`src/rtl/booth_ctrl.sv`:
```
// Control sequencer for a radix-2 Booth signed multiplier driving an external A/Q/M datapath.
// Moore machine: every output is a register loaded from the decode of the next state.
module booth_ctrl #(
   parameter int N = 8
) (
   input  logic clk,
   input  logic rst_b,
   input  logic start,
   input  logic q0,
   input  logic q_m1,
   output logic c0,
   output logic c1,
   output logic c2,
   output logic c3,
   output logic c4,
   output logic c5,
   output logic c6,
   output logic c7,
   output logic busy,
   output logic done
);

   localparam int CW = (N > 1) ? $clog2(N) : 1;
   localparam logic [CW-1:0] LAST_CNT = CW'(N - 1);

   typedef enum logic [3:0] {
      IDLE  = 4'd0,
      INIT  = 4'd1,
      LOADQ = 4'd2,
      TEST  = 4'd3,
      ADD   = 4'd4,
      SUB   = 4'd5,
      SHIFT = 4'd6,
      OUT_A = 4'd7,
      OUT_Q = 4'd8,
      DONE  = 4'd9
   } state_t;

   state_t        state_r;
   state_t        next_s;
   logic [CW-1:0] cnt_r;
   logic [CW-1:0] cnt_next_s;
   logic [9:0]    out_r;

   // Output image per state, bit order {done, busy, c7..c0}; undefined encodings decode to all zero.
   function automatic logic [9:0] decode_out(input state_t st);
      logic [9:0] v;
      case (st)
         IDLE:    v = 10'b00_0000_0000;
         INIT:    v = 10'b01_0000_0011;
         LOADQ:   v = 10'b01_0000_1000;
         TEST:    v = 10'b01_0000_0000;
         ADD:     v = 10'b01_0000_0100;
         SUB:     v = 10'b01_0100_0100;
         SHIFT:   v = 10'b01_0001_0000;
         OUT_A:   v = 10'b01_0010_0000;
         OUT_Q:   v = 10'b01_1000_0000;
         DONE:    v = 10'b11_0000_0000;
         default: v = 10'b00_0000_0000;
      endcase
      return v;
   endfunction

   // Next-state and iteration-counter logic.
   always_comb begin
      next_s     = IDLE;
      cnt_next_s = cnt_r;
      case (state_r)
         IDLE: begin
            if (start) begin
               next_s = INIT;
            end else begin
               next_s = IDLE;
            end
         end
         INIT: begin
            next_s     = LOADQ;
            cnt_next_s = {CW{1'b0}};
         end
         LOADQ: next_s = TEST;
         TEST: begin
            case ({q0, q_m1})
               2'b01:   next_s = ADD;
               2'b10:   next_s = SUB;
               default: next_s = SHIFT;
            endcase
         end
         ADD:   next_s = SHIFT;
         SUB:   next_s = SHIFT;
         SHIFT: begin
            // Explicit wrap keeps the counter legal when N is not a power of two.
            if (cnt_r == LAST_CNT) begin
               next_s     = OUT_A;
               cnt_next_s = {CW{1'b0}};
            end else begin
               next_s     = TEST;
               cnt_next_s = cnt_r + CW'(1);
            end
         end
         OUT_A: next_s = OUT_Q;
         OUT_Q: next_s = DONE;
         DONE:  next_s = IDLE;
         default: begin
            next_s     = IDLE;
            cnt_next_s = {CW{1'b0}};
         end
      endcase
   end

   // State, counter and registered outputs; async reset clears everything immediately.
   always_ff @(posedge clk or negedge rst_b) begin
      if (!rst_b) begin
         state_r <= IDLE;
         cnt_r   <= {CW{1'b0}};
         out_r   <= 10'b00_0000_0000;
      end else begin
         state_r <= next_s;
         cnt_r   <= cnt_next_s;
         out_r   <= decode_out(next_s);
      end
   end

   assign c0   = out_r[0];
   assign c1   = out_r[1];
   assign c2   = out_r[2];
   assign c3   = out_r[3];
   assign c4   = out_r[4];
   assign c5   = out_r[5];
   assign c6   = out_r[6];
   assign c7   = out_r[7];
   assign busy = out_r[8];
   assign done = out_r[9];

endmodule

```
`config.mk`:
```
export PLATFORM = asap7
export DESIGN_NAME = booth_ctrl
export DESIGN_NICKNAME = d
export VERILOG_FILES = /design/src/rtl/booth_ctrl.sv
export SDC_FILE = /design/constraint.sdc
export NUM_CORES = 1
export LEC_CHECK = 0
export ABC_AREA = 1
export BUFFER_PORTS_ARGS = -buffer_cell BUFx2_ASAP7_75t_R
export CORE_MARGIN = 1.5
export CORE_UTILIZATION = 41
export CORNER = WC
export DETAILED_ROUTE_END_ITERATION = 6
export SYNTH_ARGS = -nofsm -noshare
export SYNTH_HDL_FRONTEND = slang
export SYNTH_SLANG_ARGS = --single-unit
```
`constraint.sdc`:
```
# times in ps, capacitances in fF
create_clock -name clk -period 960 [get_ports clk]
set_input_delay 48 -clock clk [delete_from_list [all_inputs] [get_ports clk]]
set_output_delay 48 -clock clk [all_outputs]
set_load 0.5 [all_outputs]
```
==> flow_metrics.py, run 1 <==
metrics = {
    "global_route": {
        "grt_pass1_wl_microns": 335,
        "grt_usage_pct": 3.48,
        "first_global_vias": 781,
        "grt-ovfl-total": 0,
        "grt_max_degree": 17,
    },
    "power": {
        "power.leakage_uw": 0.149,
        "clockPowerShare_pct": 13.8,
        "peakVddDrop_mv": 2.35,
        "power.internal_uw": 39.0,
        "seq_power_share_pct": 33.1,
        "p_per_area_mw_per_mm2": 4520,
        "swShare_pct": 46.5,
        "combPwrFrac_pct": 53.1,
        "p_switching_uw": 34.0,
    },
    "detailed_routing": {
        "wl_m3_microns": 90,
        "ant_nets": 0,
        "drtIter0Drc": 16,
        "dr_total_vias": 782,
        "wl_per_cell_microns": 1.16,
        "m4_length_microns": 9,
        "wl_m2_microns": 77,
        "drt-total-wl_microns": 190,
        "via_per_inst": 4.77,
        "drc_errors": 0,
        "drt_pre_antenna_iters": 2,
    },
    "clock_tree": {
        "h-tree-depth": 1,
        "clock_latency_ps": 65,
        "clk_pin_slew_ps": 41,
        "clockBufferDepth": 2,
        "numCtsBuffers": 3,
        "clock_sinks": 16,
        "cts_root_buffer": "BUFx2",
        "cts_tree": "done",
        "cts_resized": 0,
    },
    "cells_and_area": {
        "synthToLayoutAreaGrowth_pct": 23.6,
        "n_fill_cell": 176,
        "drive_gt1_share_pct": 34.7,
        "diodes": 0,
        "instances_no_fill": 164,
        "final_net_count": 130,
    },
    "floorplanning": {
        "num_rows": 20,
        "io_pins": 15,
        "core-area_sq_um": 30.3,
        "start_util_pct": 43.1,
        "die_area_sq_um": 74.8,
        "dieWidth_microns": 8.65,
        "die_h_microns": 8.65,
    },
    "timing": {
        "skew_ps": 7.03,
        "maxSlewViolCount": 0,
        "finalHoldViolCount": 0,
        "slew_headroom_pct": 61.4,
        "rsz0062_at_grt": "false",
        "setup_ws_ps": 605,
        "fmax_mhz": 2810,
        "setup-violations-final": 0,
        "period_share_pct": 37.0,
        "finalCriticalPeriod_ps": 355,
        "tightest_slew_ps": 124,
        "fin_setup_tns_ps": 0,
    },
    "placed_design": {
        "io_buffer_count": 14,
        "dp_slack_ps": 606,
        "gp_congestion": 0.457,
        "dp_hpwl_microns": 163,
        "dp.cells": 159,
    },
    "critical_path": {
        "critPathRequiredTime_ps": 1000,
        "end_kind": "flop",
        "cp_max_fo": 7,
        "crit_arrival_ps": 396,
        "critPathKind": "flop to flop",
        "cp-start-kind": "flop",
    },
    "synth": {
        "ys_warn_count": 1,
        "synth.most_common_cell": "INVx1",
        "synth_cells": 92,
        "synthesis.area_sq_um": 13.1,
        "synthTopCellsByCount": "INVx1, DFFASRHQNx1, NOR2x1",
        "yosysSeqAreaShare_pct": 46.4,
        "yosysTopAreaCellShare_pct": 46.4,
        "ys_top_cells_by_area": "DFFASRHQNx1, NAND2x2, INVx1",
        "async_flop_share_pct": 100,
        "syn_avg_cell_area_sq_um": 0.142,
        "synth_top_area_cell": "DFFASRHQNx1",
        "ys.flop_type": "DFFASRHQNx1",
        "ys_seq_elements": 16,
        "synth_cell_types": 21,
    },
    "run_status": {
        "status": "finished, final reports clean",
    },
    "worst_hold_path": {
        "min_path_type": "input pin to flop",
    },
    "flow_run": {
        "max_cap_violations": 0,
    },
}
## what timing repair did
action / in CTS / in global routing
hold buffers: 1 / 0
endpoints found under the hold margin: 16 / 0
setup buffers: 0 / 0
## through the flow
stage / area [sq um] / hold WS, ps / util (%) / power (uW)
4_1_cts: 16.2 / 4.20 / 53.3 / 74.0
5_1_grt: 16.2 / 2.30 / 53.3 / 76.7
3_3_place_gp: 15.7 / 69.0 / 51.8 / 63.6
2_1_floorplan: 13.7 / 19.8 / - / 59.0
3_5_place_dp: 15.7 / 69.7 / 51.8 / 64.0
6_report: 16.2 / 5.00 / 53.3 / 73.1
## layer usage
metal	part of all wire, %	global-route usage, %
M2	41	7.34
M3	47	6.57
M4	4.7	1.07
M5	6.8	2.13
M6	0	0
M7	0	0
## worst paths after layout
check	slack, ps	cells after the start	to	from
max reg2reg	605	7	out_r[8]$_DFF_PN0_	state_r[1]$_DFF_PN0_
min	5	2	out_r[1]$_DFF_PN0_	start
min in group asynchronous	9	2	state_r[0]$_DFF_PN0_	rst_b
min reg2reg	91	1	cnt_r[1]$_DFFE_PN0N_	cnt_r[1]$_DFFE_PN0N_
max	605	7	out_r[8]$_DFF_PN0_	state_r[1]$_DFF_PN0_
max in group asynchronous	917	2	state_r[1]$_DFF_PN0_	rst_b
## power by group through the flow
stage          clock (uW)  combinational [uW]  sequential, uW
6_report             10.1                38.9            24.2
5_1_grt              10.7                41.4            24.6
4_1_cts              10.2                39.5            24.3
3_5_place_dp            0                39.3            24.7
3_3_place_gp            0                39.0            24.6
2_1_floorplan           0                35.9            23.1
## registers in the layout (all words and copies together) (netlist names)
register / cells
cnt_r: 3
out_r: 9
state_r: 4
## cells in the final DEF, fill, tap and decap left out, types with 2 or more instances in the layout
cell and instances:
TIEHIx1 16, INVx1 20, NAND2x2 7, OA21x2 3, BUFx2 18, NOR2x1 10
NAND2x1 5, OAI21x1 6, AND3x1 3, INVx3 2, AND2x2 3, AOI21x1 2
INVx2 2, NOR2x2 5, DFFASRHQNx1 16
## worst max-delay path: stages, from the launching register on
cell,delay [ps]
DFFASRHQNx1,145
NOR2x2,47
INVx3,28
NOR2x1,21
AOI21x1,22
NAND2x2,31
INVx2,18
NAND2x2,17
## kinds of logic after synthesis
logic type / after synthesis / synth area share (%)
simple gates: 34 / 28.7
buf+inv: 26 / 10.4
flops: 16 / 46.4
other cells: 1 / 0.334
xor+xnor: 1 / 1.23
compound gates: 14 / 13.0
## layout make-up
cell class	instances	area [sq um]	area share [%]
multi-input combinational	49	5.61	34.7
tap	40	1.17	7.21
sequential	16	6.07	37.5
inverter	24	1.14	7.03
timing repair buffer	15	1.09	6.76
clock buffer	4	0.394	2.43
tie	16	0.700	4.33
Note: power is estimated with default switching activity, not from simulation.
==> run 2, diff against run 1 <==
Clock period 960 ps to 360 ps, I/O delays scaled along.
==> flow_metrics.py, run 2 (synthesis gave the netlist of run 1 again) <==
metrics = {
    "cells_and_area": {
        "final_net_count": 139,
        "layout_common_cells": "BUFx2, INVx1, DFFASRHQNx1, TIEHIx1, NOR2x1",
        "top_register": "out_r",
        "n_fill_cell": 172,
        "diodes": 0,
        "drive_gt1_share_pct": 39.1,
        "layout_commonest_cell": "BUFx2",
        "largest_registers": "out_r (9), state_r (4), cnt_r (3)",
        "synthToLayoutAreaGrowth_pct": 28.7,
        "largest_reg_flops": 9,
        "final_area_sq_um": 16.8,
    },
    "detailed_routing": {
        "drtIter0Drc": 16,
        "drt-total-wl_microns": 201,
        "m4_length_microns": 11,
        "wl_m3_microns": 103,
        "wl_m2_microns": 75,
        "via_per_inst": 4.75,
        "ant_nets": 0,
        "dr_total_vias": 821,
        "wl_per_cell_microns": 1.16,
        "drt_pre_antenna_iters": 2,
        "drc_errors": 0,
    },
    "timing": {
        "period_share_pct": 94.3,
        "tightest_slew_ps": 107,
        "finalCriticalPeriod_ps": 340,
        "finalHoldViolCount": 0,
        "skew_ps": 6.27,
        "slew_headroom_pct": 66.6,
        "hold_slack_ps": 0.298,
        "maxSlewViolCount": 0,
        "fmax_mhz": 2940,
        "rsz0062_at_grt": "false",
        "fin_setup_tns_ps": 0,
        "setup-violations-final": 0,
    },
    "power": {
        "combPwrFrac_pct": 56.7,
        "swShare_pct": 46.1,
        "power.internal_uw": 108,
        "power.leakage_uw": 0.159,
        "peakVddDrop_mv": 5.57,
        "seq_power_share_pct": 30.0,
        "finalPower_uw": 201,
        "p_switching_uw": 92.7,
        "clockPowerShare_pct": 13.3,
        "p_per_area_mw_per_mm2": 12000,
    },
    "clock_tree": {
        "cts_setup_buffers": 0,
        "h-tree-depth": 1,
        "numCtsBuffers": 3,
        "cts_root_buffer": "BUFx2",
        "clk_pin_slew_ps": 44,
        "clockBufferDepth": 2,
        "clock_latency_ps": 66,
        "cts_tree": "done",
        "clock_sinks": 16,
    },
    "floorplanning": {
        "dieWidth_microns": 8.65,
        "num_rows": 20,
        "die_h_microns": 8.65,
        "start_util_pct": 43.1,
        "io_pins": 15,
        "core-area_sq_um": 30.3,
        "die_area_sq_um": 74.8,
    },
    "global_route": {
        "grt_pass1_wl_microns": 355,
        "grt-ovfl-total": 0,
        "grt_max_degree": 17,
        "first_global_vias": 832,
        "grt_usage_pct": 3.67,
    },
    "critical_path": {
        "critPathKind": "flop to flop",
        "cp-start-kind": "flop",
        "cp_max_fo": 5,
        "end_kind": "flop",
        "reg2reg_slack_ps": 20,
        "critPathRequiredTime_ps": 405,
        "crit_arrival_ps": 384,
        "r2r_start": "state_r[1]$_DFF_PN0_",
        "timing.rr.end": "out_r[8]$_DFF_PN0_",
        "reg2reg_depth": 7,
    },
    "placed_design": {
        "dp_hpwl_microns": 165,
        "gp_congestion": 0.462,
        "dpl-instance-area_sq_um": 16.1,
        "io_buffer_count": 14,
    },
    "worst_hold_path": {
        "min_path_type": "input pin to asynchronous set/reset pin",
    },
    "flow_run": {
        "max_cap_violations": 0,
    },
    "run_status": {
        "status": "finished, final reports clean",
    },
}
[run 2: final cells by class]
cell class                 instances  area [sq um]  area share [%]
sequential                        16          6.07            36.0
multi-input combinational         49          5.61            33.4
timing repair buffer              24          1.75            10.4
tap                               40          1.17            6.93
inverter                          24          1.14            6.76
tie                               16         0.700            4.16
clock buffer                       4         0.394            2.34
[run 2: worst max-delay path: stages, from the launching register on]
cell         delay, ps
DFFASRHQNx1        134
NOR2x2              46
INVx3               26
NOR2x1              20
AOI21x1             22
NAND2x2             32
INVx2               19
NAND2x2             17
[run 2: power by group through the flow]
| stage | clock, uW | sequential, uW | combinational [uW] |
|---|---|---|---|
| 3_5_place_dp | 0 | 61.5 | 114 |
| 5_1_grt | 29.0 | 61.2 | 120 |
| 3_3_place_gp | 0 | 61.2 | 113 |
| 4_1_cts | 27.6 | 60.5 | 115 |
| 6_report | 26.7 | 60.3 | 114 |
| 2_1_floorplan | 0 | 61.4 | 95.6 |
[run 2: how the worst max path moves through the flow]
| stage | from | endpoint | slack (ps) | cells after the start |
|---|---|---|---|---|
| floorplan | state_r[0]$_DFF_PN0_ | out_r[8]$_DFF_PN0_ | 29 | 7 |
| global placement | state_r[1]$_DFF_PN0_ | out_r[8]$_DFF_PN0_ | 25 | 7 |
| detailed placement | state_r[1]$_DFF_PN0_ | out_r[8]$_DFF_PN0_ | 23 | 7 |
| CTS | state_r[2]$_DFF_PN0_ | out_r[8]$_DFF_PN0_ | 20 | 7 |
| global route | state_r[2]$_DFF_PN0_ | out_r[8]$_DFF_PN0_ | 11 | 7 |
| finish | state_r[1]$_DFF_PN0_ | out_r[8]$_DFF_PN0_ | 20 | 7 |
[run 2: through the flow]
stage          utilization (%)  worst slack, ps  std cells
2_1_floorplan                -             29.3        107
3_3_place_gp              53.0             24.9        164
3_5_place_dp              53.0             23.1        164
4_1_cts                   55.5             20.3        173
5_1_grt                   55.5             10.8        173
6_report                  55.5             20.4        173
[run 2: layer usage]
layer	share of wire (%)	up-vias	track usage [%]
M1	-	334	-
M2	37	443	7.23
M3	51	31	7.31
M4	5.5	13	1.18
M5	5.5	0	2.29
M6	0	0	0
M7	0	-	0
[run 2: what timing repair did]
action / CTS / global route
resized for setup: 0 / 0
endpoints found under the hold margin: 18 / 0
hold buffers: 5 / 0
